[config.mk]
export PLATFORM = asap7
export DESIGN_NAME = acumulador_selectivo_param
export DESIGN_NICKNAME = d
export VERILOG_FILES = /design/src/rtl/acumulador_selectivo_param.sv
export SDC_FILE = /design/constraint.sdc
export NUM_CORES = 1
export LEC_CHECK = 0
export BUFFER_PORTS_ARGS = -buffer_cell BUFx3_ASAP7_75t_R
export CAP_MARGIN = 5
export CORE_MARGIN = 1
export CORE_UTILIZATION = 47
export CORNER = TC
export CTS_CLUSTER_DIAMETER = 10
export DETAILED_ROUTE_END_ITERATION = 10
export GPL_ROUTABILITY_DRIVEN = 0
export PLACE_DENSITY = 0.76
export SETUP_SLACK_MARGIN = 10.0
export SLEW_MARGIN = 20
export SYNTH_ARGS = -nofsm -noshare
export SYNTH_HDL_FRONTEND = slang
export SYNTH_SLANG_ARGS = --single-unit
[constraint.sdc]
# times in ps, capacitances in fF
create_clock -name clock -period 515 [get_ports clock]
set_input_delay 51.5 -clock clock [delete_from_list [all_inputs] [get_ports clock]]
set_output_delay 51.5 -clock clock [all_outputs]
set_load 1 [all_outputs]
[src/rtl/acumulador_selectivo_param.sv]
// Parametrised selective accumulator.
// Stage 1 registers a signed combination of two unsigned operands chosen by
// i_sel; stage 2 adds it into a signed running accumulator with wrap or
// saturate overflow handling, a sticky overflow flag and a sample counter.
// Ports:
//   clock      - single clock, rising edge
//   i_rst_n    - asynchronous active-low reset
//   i_valid    - operands/selector valid this cycle
//   i_clear    - synchronous clear of accumulator, counter and sticky flag
//   i_sel      - 00:a+b 01:a-b 10:a 11:-(a+b)
//   i_data1/2  - unsigned operands a/b
//   o_data     - accumulator value (signed)
//   o_valid    - one-cycle strobe when o_data holds a new sample
//   o_overflow - sticky overflow flag
//   o_count    - samples accumulated since last clear/reset (saturating)
module acumulador_selectivo_param #(
    parameter int unsigned NB_DATA  = 3,
    parameter int unsigned NB_ACC   = 6,
    parameter int unsigned NB_CNT   = 8,
    parameter int unsigned SATURATE = 0
) (
    input  logic                clock,
    input  logic                i_rst_n,
    input  logic                i_valid,
    input  logic                i_clear,
    input  logic [1:0]          i_sel,
    input  logic [NB_DATA-1:0]  i_data1,
    input  logic [NB_DATA-1:0]  i_data2,
    output logic [NB_ACC-1:0]   o_data,
    output logic                o_valid,
    output logic                o_overflow,
    output logic [NB_CNT-1:0]   o_count
);

    localparam int unsigned NB_OP  = NB_DATA + 2;
    localparam int unsigned NB_SUM = NB_ACC + 1;

    localparam logic [NB_ACC-1:0] ACC_MAX = {1'b0, {(NB_ACC-1){1'b1}}};
    localparam logic [NB_ACC-1:0] ACC_MIN = {1'b1, {(NB_ACC-1){1'b0}}};

    logic [NB_OP-1:0]  w_a;
    logic [NB_OP-1:0]  w_b;
    logic [NB_OP-1:0]  w_op;
    logic [NB_OP-1:0]  r_op;
    logic              r_v1;

    logic [NB_ACC-1:0] r_acc;
    logic [NB_CNT-1:0] r_cnt;
    logic              r_ovf;
    logic              r_valid;

    logic [NB_ACC-1:0] w_acc_base;
    logic [NB_CNT-1:0] w_cnt_base;
    logic              w_ovf_base;
    logic [NB_SUM-1:0] w_sum;
    logic              w_add_ovf;
    logic [NB_ACC-1:0] w_acc_next;
    logic [NB_CNT-1:0] w_cnt_next;

    // Operands widened by two bits so every selector result fits signed.
    assign w_a = NB_OP'(i_data1);
    assign w_b = NB_OP'(i_data2);

    // Operation select
    always_comb begin
        w_op = '0;
        case (i_sel)
            2'b00:   w_op = w_a + w_b;
            2'b01:   w_op = w_a - w_b;
            2'b10:   w_op = w_a;
            default: w_op = NB_OP'(0) - (w_a + w_b);
        endcase
    end

    // Stage 1: operation register; op holds when no sample is accepted
    always_ff @(posedge clock or negedge i_rst_n) begin
        if (!i_rst_n) begin
            r_op <= '0;
            r_v1 <= 1'b0;
        end else begin
            r_v1 <= i_valid;
            if (i_valid) begin
                r_op <= w_op;
            end
        end
    end

    // Clear applies the in-flight sample onto zero state
    assign w_acc_base = i_clear ? '0   : r_acc;
    assign w_cnt_base = i_clear ? '0   : r_cnt;
    assign w_ovf_base = i_clear ? 1'b0 : r_ovf;

    // One guard bit: overflow when the top two bits of the sum disagree
    assign w_sum     = {w_acc_base[NB_ACC-1], w_acc_base} + NB_SUM'($signed(r_op));
    assign w_add_ovf = w_sum[NB_SUM-1] ^ w_sum[NB_ACC-1];

    // Overflow direction follows the sign of op (acc alone cannot overflow)
    always_comb begin
        w_acc_next = w_sum[NB_ACC-1:0];
        if (w_add_ovf && (SATURATE != 0)) begin
            w_acc_next = r_op[NB_OP-1] ? ACC_MIN : ACC_MAX;
        end
    end

    assign w_cnt_next = (w_cnt_base == {NB_CNT{1'b1}}) ? w_cnt_base
                                                       : w_cnt_base + NB_CNT'(1);

    // Stage 2: accumulate, count and track overflow
    always_ff @(posedge clock or negedge i_rst_n) begin
        if (!i_rst_n) begin
            r_acc   <= '0;
            r_cnt   <= '0;
            r_ovf   <= 1'b0;
            r_valid <= 1'b0;
        end else begin
            r_valid <= r_v1;
            if (r_v1) begin
                r_acc <= w_acc_next;
                r_cnt <= w_cnt_next;
                r_ovf <= w_ovf_base | w_add_ovf;
            end else if (i_clear) begin
                r_acc <= '0;
                r_cnt <= '0;
                r_ovf <= 1'b0;
            end
        end
    end

    assign o_data     = r_acc;
    assign o_valid    = r_valid;
    assign o_overflow = r_ovf;
    assign o_count    = r_cnt;

endmodule

-- Word level (Yosys, flattened, before mapping)
Index checks and enable logic that the tools add are counted.
- output and inout port bits: 16
- register bits: 22
- input port bits: 12
- word-level logic and storage cells: 25
- bitwise logic cells: 2
- mux-type cells: 8
- add/sub/neg operators: 5
- reduce and logical (&&, ||, !) cells: 1
- eq/ne operators: 3
- operators with widths (cell ; count):
    $mux W8 ; 3
    $pmux W5 S3 ; 1
    $mux W6 ; 2
    $add A8 B1 Y8 const B ; 1
    $eq A8 B8 Y1 const B ; 1
    $add A6 B5 Y7 ; 1
    $sub A1 B4 Y5 const A ; 1
    $add A3 B3 Y4 ; 1
    $sub A3 B3 Y4 ; 1
    $eq A2 B1 Y1 const B ; 1
    $eq A2 B2 Y1 const B ; 1
    $logic_not A2 Y1 ; 1
    $mux W1 ; 2
    $or A1 B1 Y1 ; 1
    $xor A1 B1 Y1 ; 1

-- Longest topological paths before layout
Gate-level depths: netlist of run 1.
- depth after elaboration: 5
- depth in mapped cells: 11
- gate-level depth less buffers: 9

-- Least setup slack after synthesis of run 1
OpenSTA, ideal clock, no wires.
- path type: input port to flip-flop
- start point: in i_clear
- end point: reg r_ovf, in the netlist o_overflow
- setup slack: 125.2 ps
- stages on the path: 11
- arrival time: 381.1 ps
- library setup time: 8.7 ps
- cell sequence: BUFx2 -> BUFx2 -> BUFx2 -> OR3x1 -> FAx1 -> INVx1 -> AO21x1 -> AO221x1 -> AO22x1 -> AND4x1 -> OR3x1
- cells in the longest elaborated chain, start to end: 5
- elaborated cells on any way between the ends: 6
- those cells by class: add/sub (1); mux (3); bitwise (2)
- RTL lines (item ; line ; RTL):
    start: declaration ; 25 ; input logic i_clear,
    $mux W6 ; - ;
    $add A6 B5 Y7 ; 94 ; assign w_sum = {w_acc_base[NB_ACC-1], w_acc_base} + NB_SUM'($signed(r_op));
    $xor A1 B1 Y1 ; 95 ; assign w_add_ovf = w_sum[NB_SUM-1] ^ w_sum[NB_ACC-1];
    $or A1 B1 Y1 ; 120 ; r_ovf <= w_ovf_base | w_add_ovf;
    $mux W1 (*) ; 117 ; if (r_v1) begin
    end signal: assignment ; 120 ;
    end: declaration ; 49 ; logic r_ovf;
Every way passes the cells marked *; elsewhere a longest branch is shown, timed or not.
A chain may end at the register's enable or synchronous reset.

-- Worst setup path in the final report of run 1
- start point: reg r_acc[0], in the netlist o_data[0]
- end point: reg r_ovf, in the netlist o_overflow
- cells in the longest elaborated chain, start to end: 5
- RTL lines (item ; line ; RTL):
    start: declaration ; 47 ; logic [NB_ACC-1:0] r_acc;
    start signal: assignment ; 118 ; r_acc <= w_acc_next;
    $mux W6 ; - ;
    $add A6 B5 Y7 ; 94 ;
    $xor A1 B1 Y1 ; 95 ;
    $or A1 B1 Y1 ; 120 ;
    $mux W1 ; 117 ;
Every way passes these cells.

==> impl_results.md, run 1 <==
* Peak VDD IR at 1.36 mV
* Hpwl dp at 313 um
* Worst path arrival time at about 360 ps
* CTS H-tree depth at 1
* Lkg Pwr at 20.4 nW
* Mapped Cells at 192
* Drt first pass iters at 2
* Hold Fails Final Rpt at 0
* RSZ-0062 raised after global routing: false
* Total gr overflow at 0
* M2 wire length at 158 um
* M3 routed wirelength at 201 um
* Fin Setup TNS at 0 ps
* CTS tree: done
* Fin crit share at 62.8%
* Number of remaining DRC errors at 0
* Clk Latency, worst-skew pair at between 40 and 50 ps
* GRT Util Overall at 6.13%
* Clk root buf: BUFx2
* Mapped Area at 24.5 um2
* Ys async rst share at 100%
* Most common cell after layout, fill and taps aside: INVx1
* Die H at 9.21 um
* CTS Buf Count at 3
* Via Count at between 1.5k and 2k
* F_max at 3090 MHz
* Max-slew violations at 0
* Post-route ant nets at 0
* Worst Setup Start Kind: flip-flop
* CTS clk-pin slew, worst paths at ~39 ps
* Most frequent cells in the layout: INVx1, BUFx3, DFFASRHQNx1, TIEHIx1, OR3x1
* Ys flop type: DFFASRHQNx1
* Worst-case clock buffer depth at 2
* Drt first-iter violations at 48
* Diodes inserted at 0
* Max-slew headroom at between 60 and 70%
* P per Cell Area at 5790 nW/um2
* Synthesized flop and latch total at 22
* # rows at 26
* Critical path class: flip-flop to flip-flop
* Clk_skew at 5.31 ps
* M4 wire length at around 27 um
* Vias in the first global route at 1597
* Layout area overhead at 19.4%
* Die area at 84.9 um2
* Final setup fails at 0
* Share of layout cells above drive strength 1 at 35.1%
* Worst Tran Pin Value at 100 ps
* Per-cell routed wire length at 1.37 um
* Die Wd at ~9.2 um
* First-pass GRT wire length at 697 um
* Critical path endpoint category: flip-flop
* Final wirelength at 400 um
* Status: complete, no violations
* Final net count at 255
* CP Max Fanout at 5
* Drt via density at 5.85
* Library cells used by synthesis at 34
* Max cap viols at 0
* IO Count at 28
* Core region area at 50.4 um2
* Fin crit period at roughly 320 ps
* CP required at 550 ps
* Post-layout util at 57.9%
* Sequential fraction of the synthesis area at 34.1%
* Mean Syn Cell Area at 0.127 um2
* Worst Hold Class: primary input to asynchronous set/reset pin
* Syn. warnings at 1
* Setup Fix Bufs, Post-CTS at 0
* I/O Buffers at 27
* Largest net degree at the start of global routing at 31
* Initial Utilization at between 40 and 50%
* Clk sink count at 22
-- stage by stage --
stage          area, um2  instances  hold WS, ps  worst slack (ps)  power [mW]
5_1_grt             29.2        291         12.0               181       0.176
3_3_place_gp        28.7        285         58.6               170       0.142
3_5_place_dp        28.7        285         58.7               168       0.143
4_1_cts             29.2        291         13.4               189       0.170
2_1_floorplan       25.4        213         30.3               125       0.125
6_report            29.2        291         14.2               191       0.169
-- state kept, by name, indices dropped and copies added, names as in the netlist --
signal and flops:
o_count 8, r_op 5, r_v1 1, o_valid 1, o_overflow 1, o_data 6
-- layer usage --
| layer | GRT usage (%) | share of wire (%) |
|---|---|---|
| M3 | 12.3 | 50 |
| M2 | 13.8 | 40 |
| M6 | 0 | 0 |
| M7 | 0 | 0 |
| M4 | 1.33 | 6.8 |
| M5 | 2.48 | 3.5 |
-- layout make-up --
class | count | area [um2]
fill | 280 | 21.2
multi-input combinational | 128 | 14.0
sequential | 22 | 8.34
timing repair buffer | 29 | 2.51
tap | 52 | 1.52
inverter | 34 | 1.50
tie | 22 | 0.962
clock buffer | 4 | 0.394
-- logic make-up after synthesis --
group / count (synthesis) / share of synthesized area (%)
compound gates: 37 / 17.2
simple gates: 70 / 26.0
other cells: 1 / 0.179
buf+inv: 41 / 8.58
fa+ha+maj: 6 / 4.11
flops: 22 / 34.1
xor+xnor: 15 / 9.89
-- Yosys cell counts (4+ instances only) --
| cell type | count | area (um2) |
|---|---|---|
| OR3x1 | 16 | 1.40 |
| OA21x2 | 8 | 0.816 |
| DFFASRHQNx1 | 22 | 8.34 |
| OR4x1 | 4 | 0.408 |
| AO21x1 | 10 | 0.875 |
| AOI21x1 | 5 | 0.583 |
| AND3x1 | 7 | 0.612 |
| NAND2x1 | 4 | 0.350 |
| XNOR2x2 | 12 | 1.92 |
| NOR2x1 | 13 | 1.14 |
| AND2x2 | 9 | 0.787 |
| OR2x2 | 11 | 0.962 |
| INVx1 | 33 | 1.44 |
| BUFx2 | 5 | 0.365 |
-- power breakdown --
| part | internal [mW] | total, mW | switching (mW) |
|---|---|---|---|
| combinational | 0.0438 | 0.0767 | 0.0329 |
| sequential | 0.0505 | 0.0644 | 0.0138 |
| clock | 0.0125 | 0.0280 | 0.0155 |
| total | 0.107 | 0.169 | 0.0622 |
-- worst paths after layout --
kind                             from    endpoint  slack [ps]  cells past startpoint
setup / recovery            o_data[0]  o_overflow         191                      8
hold / removal                i_rst_n  o_count[3]          14                      2
setup reg to reg            o_data[0]  o_overflow         191                      8
hold reg to reg            o_count[7]  o_count[7]          62                      1
max in group asynchronous     i_rst_n   o_data[1]         477                      2
min in group clock            i_valid        r_v1          15                      2
-- repair_timing --
item | in CTS | in global routing
hold buffers | 2 | 0
gates resized for setup | 0 | 0
endpoints found under the hold margin | 10 | 0
-- critical path, stage by stage, from the launching register on --
cell and delay [ps]:
DFFASRHQNx1 82, OR3x1 41, FAx1 31, INVx1 24
AO21x1 26, AO221x1 37, AO22x1 34, AOI211x1 15
OR3x1 20
Power figures use the tool's default switching activity.
==> run 2, diff against run 1 <==
- ABC_AREA: not set -> 1
- PLACE_DENSITY: 0.76 -> 0.79
- clock period: 515 -> 285 ps (I/O delays scaled with it)
==> impl_results.md, run 2 <==
* Worst Setup Start Kind: flip-flop
* Mapped Cells at 185 (-3.6%)
* Fin crit period at 265 ps (-58.4 ps)
* P per Cell Area at 8520 nW/um2 (+47%)
* Fin Setup TNS at 0 ps (unchanged)
* Share of layout cells above drive strength 1 at 30.3% (-4.8 points)
* IO Count at 28 (unchanged)
* Max cap viols at 0 (unchanged)
* I/O Buffers at 27 (unchanged)
* Total gr overflow at 0 (unchanged)
* Drt first-iter violations at 24 (-50%)
* Hold Fails Final Rpt at 0 (unchanged)
* Flop2flop setup slack at 20 ps (-172 ps)
* # rows at 26 (unchanged)
* Worst r2r src: o_data[0]
* F_max at 3770 MHz (+22%)
* CTS Buf Count at 3 (unchanged)
* Fin crit share at 93.1% (+30 points)
* Synthesized flop and latch total at 22 (unchanged)
* Yosys top cell area share at 34.1% (+0.061 points)
* Layout area overhead at 22.3%
* Largest net degree at the start of global routing at 23 (-26%)
* Mapped Area at 24.4 um2 (-0.18%)
* Critical path class: flip-flop to flip-flop
* Most frequent cell after synthesis: INVx1
* Setup Fix Bufs, Post-CTS at 0 (unchanged)
* RSZ-0062 raised after global routing: true
* Largest area contributor in the netlist: DFFASRHQNx1
* Worst Tran Pin Value at 97.3 ps (-2.69 ps)
* Top cells by area, synth: DFFASRHQNx1, NOR2x1, AOI21x1
* Final net count at 261 (+2.4%)
* Core region area at 50.4 um2 (unchanged)
* Hold Crit Start: i_valid
* Drt via density at 5.67 (-3.0%)
* Hpwl dp at 321 um (+2.5%)
* Mean Syn Cell Area at 0.132 um2 (+3.6%)
* Post_cts resized at 0 (unchanged)
* Vias in the first global route at 1620 (+1.4%)
* Initial Utilization at 48.4% (-0.085 points)
* Worst-case clock buffer depth at 2 (unchanged)
* CP Max Fanout at 3 (-2)
* Most common cell after layout, fill and taps aside: BUFx3
* Synth top cells by count: INVx1, DFFASRHQNx1, NOR2x1
* Critical path endpoint category: flip-flop
* Peak VDD IR at 1.92 mV (+41%)
* Syn. warnings at 1 (unchanged)
* Die Wd at 9.21 um (about the same)
* Per-cell routed wire length at 1.26 um (-8.6%)
* Filler cell count in the final layout at 293 (+4.6%)
* Hold path depth at 3
* Final total power at 255 uW (+50%)
* CTS tree: done
* Diodes inserted at 0 (unchanged)
* Worst path arrival time at 295 ps (-64 ps)
* CTS clk-pin slew, worst paths at 34 ps (-6 ps)
* Final setup fails at 0 (unchanged)
* Status: complete, no violations
* Max-slew headroom at 69.6% (+0.84 points)
* Clk root buf: BUFx2
* Die H at 9.21 um (about the same)
* First-pass GRT wire length at 664 um (-4.7%)
* Library cells used by synthesis at 37 (+8.8%)
* Clk_skew at 3.84 ps (-1.48 ps)
* Worst reg2reg path endpoint: o_data[4]
* Worst Hold Class: primary input to flip-flop
* Clk Latency, worst-skew pair at 46 ps (-3 ps)
* Drt first pass iters at 4 (+2)
* Most frequent cells in the layout: BUFx3, INVx1, DFFASRHQNx1, TIEHIx1, NOR2x1
* Worst reg2reg path depth at 8 (unchanged)
* Hold endpoint: r_op[0]
* Final wirelength at 372 um (-7.0%)
* Die area at 84.8 um2 (-0.13%)
* CP required at 314 ps (-235 ps)
* CTS H-tree depth at 1 (unchanged)
* Number of flip-flops in the largest register at 8 (unchanged)
* Ys flop type: DFFASRHQNx1
* Max-slew violations at 0 (unchanged)
* Number of remaining DRC errors at 0 (unchanged)
* GRT Util Overall at 5.81% (-0.32 points)
* Clk sink count at 22 (unchanged)
* Lkg Pwr at 20.4 nW (-0.29%)
* Ys async rst share at 100% (unchanged)
* Via Count at 1678 (-1.4%)
* Sequential fraction of the synthesis area at 34.1% (+0.061 points)
* Post-route ant nets at 0 (unchanged)
## run 2: changes by cell type after synthesis, sizes merged, moves of 3 or more
cell and delta:
OR3 -10, OA21 -5, AOI22 +3, NOR2 +8, NAND2 +12, OR2 -10
OAI21 +8, OR4 -4, AOI21 +7, BUF -4, XOR2 +4, XNOR2 -9
## run 2: what timing repair did
item	in CTS	in global routing
setup endpoints to repair	0	2
hold buffers	4	0
hold endpoints to repair	25	0
## run 2: worst max path at each step
stage	slack [ps]	endpoint	start
after floorplan	24	o_overflow	o_data[1]
after CTS	20	o_data[4]	o_data[0]
after global routing	9	o_overflow	o_data[0]
after global placement	6	r_op[3]	i_data2[1]
after detailed placement	0.3	r_op[3]	i_data2[1]
final	20	o_data[4]	o_data[0]
## run 2: kinds of logic (layout without fill, tap and decap cells)
logic type | after synthesis | after routing | synth area share (%)
fa+ha+maj | 4 | 4 | 3.04
buf+inv | 38 | 76 | 8.54
xor+xnor | 10 | 10 | 6.75
simple gates | 66 | 66 | 27.0
other cells | 1 | 22 | 0.179
compound gates | 44 | 44 | 20.3
flops | 22 | 22 | 34.1
## run 2: critical path: stages, from the launching register on
cell,delay [ps]
DFFASRHQNx1,77
NOR3x1,22
INVx1,16
FAx1,43
NAND3x2,21
NOR2x2,17
OA21x2,25
OAI21x1,10
NAND2x1,14
## run 2: layout make-up
cell class | count | area, um2 | area share (%)
Multi-Input combinational cell | 124 | 14.0 | 46.7
Tie cell | 22 | 0.962 | 3.22
Sequential cell | 22 | 8.34 | 27.9
Timing Repair Buffer | 38 | 3.27 | 10.9
Clock buffer | 3 | 0.219 | 0.732
Tap cell | 52 | 1.52 | 5.08
Inverter | 35 | 1.62 | 5.42
## run 2: power breakdown
part	switching [mW]	internal [mW]
registers	0.0110	0.0839
clock network	0.0249	0.0110
logic	0.0657	0.0578
## run 2: routing by layer
layer  GRT usage [%]  wire length [um]
M5              1.89                10
M2              12.1               135
M3              12.8               198
M4              1.24                27
M7                 0                 0
M6                 0                 0
## run 2: per-stage QoR
stage          util [%]  cells  hold slack, ps  setup WS (ps)  instance area [um2]
5_1_grt            59.3    296            1.41           9.47                 29.9
6_report           59.3    296            3.70           19.7                 29.9
4_1_cts            59.3    296            2.71           20.2                 29.9
3_5_place_dp       58.2    289            36.4          0.336                 29.4
2_1_floorplan         -    206            7.34           24.0                 25.3
3_3_place_gp       58.2    289            36.5           5.53                 29.4
==> run 3, diff against run 2 <==
- BUFFER_PORTS_ARGS: -buffer_cell BUFx3_ASAP7_75t_R -> -buffer_cell BUFx2_ASAP7_75t_R
- CORE_ASPECT_RATIO: not set -> 0.9
- CORE_UTILIZATION: 47 -> 45
- PLACE_DENSITY: 0.79 -> 0.76
==> impl_results.md, run 3 (same netlist as run 2, synthesis figures left out) <==
* CTS H-tree depth at 1 (unchanged)
* Share of layout cells above drive strength 1 at 32.7% (+2.3 points)
* Largest net degree at the start of global routing at 23 (unchanged)
* Via Count at 1708 (+1.8%)
* Filler cell count in the final layout at 302 (+3.1%)
* Core region area at 52.1 um2 (+3.4%)
* Post-layout util at 57.7% (-1.6 points)
* Final total power at 256 uW (+0.60%)
* Pint at 153 uW (about the same)
* CTS tree: done
* Drt first pass iters at 2 (-2)
* Clk sink count at 22 (unchanged)
* P per Cell Area at 8520 nW/um2 (about the same)
* Layout area overhead at 23.1%
* Final net count at 268 (+2.7%)
* Worst Tran Pin Value at 95.9 ps (-1.41 ps)
* Diodes inserted at 0 (unchanged)
* Lkg Pwr at 20.2 nW (-0.96%)
* F_max at 3770 MHz (about the same)
* Fin area at 30.1 um2 (+0.63%)
* Max cap viols at 0 (unchanged)
* Initial Utilization at 46.9% (-1.6 points)
* Worst path arrival time at 295 ps (about the same)
* Worst-case clock buffer depth at 2 (unchanged)
* Sw Share at 40.3% (+0.36 points)
* Die area at 87.8 um2 (+3.5%)
* Fin Setup TNS at 0 ps (unchanged)
* Most common cell after layout, fill and taps aside: BUFx2
* CTS clk-pin slew, worst paths at 35 ps (about the same)
* Sw power at 103 uW (+1.5%)
* Max-slew violations at 0 (unchanged)
* Peak VDD IR at 2.03 mV (+5.8%)
* Clk Latency, worst-skew pair at 47 ps (about the same)
* Placed cells at 292 (+1.0%)
* IO Count at 28 (unchanged)
* Non-filler cells, final at 301 (+1.7%)
* CP Max Fanout at 3 (unchanged)
* Flop2flop setup slack at 20 ps (about the same)
* I/O Buffers at 27 (unchanged)
* Total gr overflow at 0 (unchanged)
* Fin crit period at 265 ps (-0.126 ps)
* Hold Fails Final Rpt at 0 (unchanged)
* Hpwl dp at 313 um (-2.4%)
* Critical path class: flip-flop to flip-flop
* Drt first-iter violations at 30 (+25%)
* Worst Hold Class: primary input to asynchronous set/reset pin
* Per-cell routed wire length at 1.26 um (+0.19%)
* First-pass GRT wire length at 664 um (unchanged)
* Worst Setup Start Kind: flip-flop
* Most frequent cells in the layout: BUFx2, INVx1, DFFASRHQNx1, TIEHIx1, NOR2x1
* RSZ-0062 raised after global routing: false
* Clk_skew at 3.97 ps (+0.132 ps)
* Final setup fails at 0 (unchanged)
* CP required at 315 ps (about the same)
* Post-route ant nets at 0 (unchanged)
* Number of flip-flops in the largest register at 8 (unchanged)
* CTS Buf Count at 3 (unchanged)
* Clk root buf: BUFx2
* Drt via density at 5.67 (about the same)
* Comb pwr share at 48.9% (+0.3 points)
* # rows at 25 (-3.8%)
* Status: complete, no violations
* Clock share of power at 14.4% (+0.3 points)
* Die Wd at 9.77 um (+6.0%)
* Final wirelength at 379 um (+1.9%)
* Critical path endpoint category: flip-flop
* DP Area at 29.3 um2 (about the same)
* Die H at 8.99 um (-2.4%)
* Fin crit share at 93.0% (about the same)
* Vias in the first global route at 1588 (-2.0%)
* Max-slew headroom at 70.0% (+0.44 points)
* Sequential share of power at 36.7% (-0.6 points)
* GRT Util Overall at 5.78% (-0.025 points)
* Number of remaining DRC errors at 0 (unchanged)
run 3: power by group through the flow:
| stage | clock [mW] | combinational [mW] | sequential [mW] |
|---|---|---|---|
| after floorplan | 0 | 0.0923 | 0.0973 |
| after global placement | 0 | 0.121 | 0.0962 |
| after detailed placement | 0 | 0.122 | 0.0963 |
| after CTS | 0.0380 | 0.123 | 0.0939 |
| after global routing | 0.0403 | 0.131 | 0.0947 |
| final | 0.0368 | 0.125 | 0.0939 |
run 3: critical path, stage by stage (launching register included):
cell	delay (ps)
DFFASRHQNx1	77
NOR3x1	24
INVx2	13
FAx1	44
NAND3x2	21
NOR2x2	19
OA21x2	25
OAI21x1	11
NAND2x1	14
run 3: area by class of cell:
type	count	area, um2	share of cell area (%)
Inverter	35	1.63	5.43
Tie cell	22	0.962	3.20
Clock buffer	3	0.219	0.727
Multi-Input combinational cell	124	14.0	46.4
Sequential cell	22	8.34	27.7
Timing Repair Buffer	45	3.50	11.6
Tap cell	50	1.46	4.85
run 3: per-layer routing:
metal / wire (um) / track usage (%) / vias to the layer above
M1: - / - / 692
M2: 157 / 12.7 / 942
M3: 189 / 12.0 / 61
M4: 19 / 1.28 / 13
M5: 12 / 2.06 / 0
M6: 0 / 0 / 0
M7: 0 / 0 / -
run 3: worst paths after layout:
path                            start  cells past startpoint          to
setup reg to reg            o_data[0]                      8   o_data[4]
setup / recovery            o_data[0]                      8   o_data[4]
hold reg to reg            o_overflow                      3  o_overflow
max in group asynchronous     i_rst_n                      2     r_op[2]
hold / removal                i_rst_n                      2  o_count[4]
min in group clock            i_valid                      3     r_op[0]
run 3: repair_timing:
item / 4_1_cts / 5_1_grt
hold endpoints to repair: 24 / 0
setup endpoints to repair: 0 / 2
setup buffers: 0 / 3
hold buffers: 3 / 0
resized for setup: 0 / 1
run 3: stage by stage:
| step | hold WS, ps | setup slack, ps |
|---|---|---|
| floorplan | 7.34 | 24.0 |
| global route | 2.06 | 8.90 |
| CTS | 2.70 | 15.9 |
| global placement | 40.6 | 4.70 |
| detailed placement | 40.6 | 2.26 |
| finish | 1.80 | 19.8 |
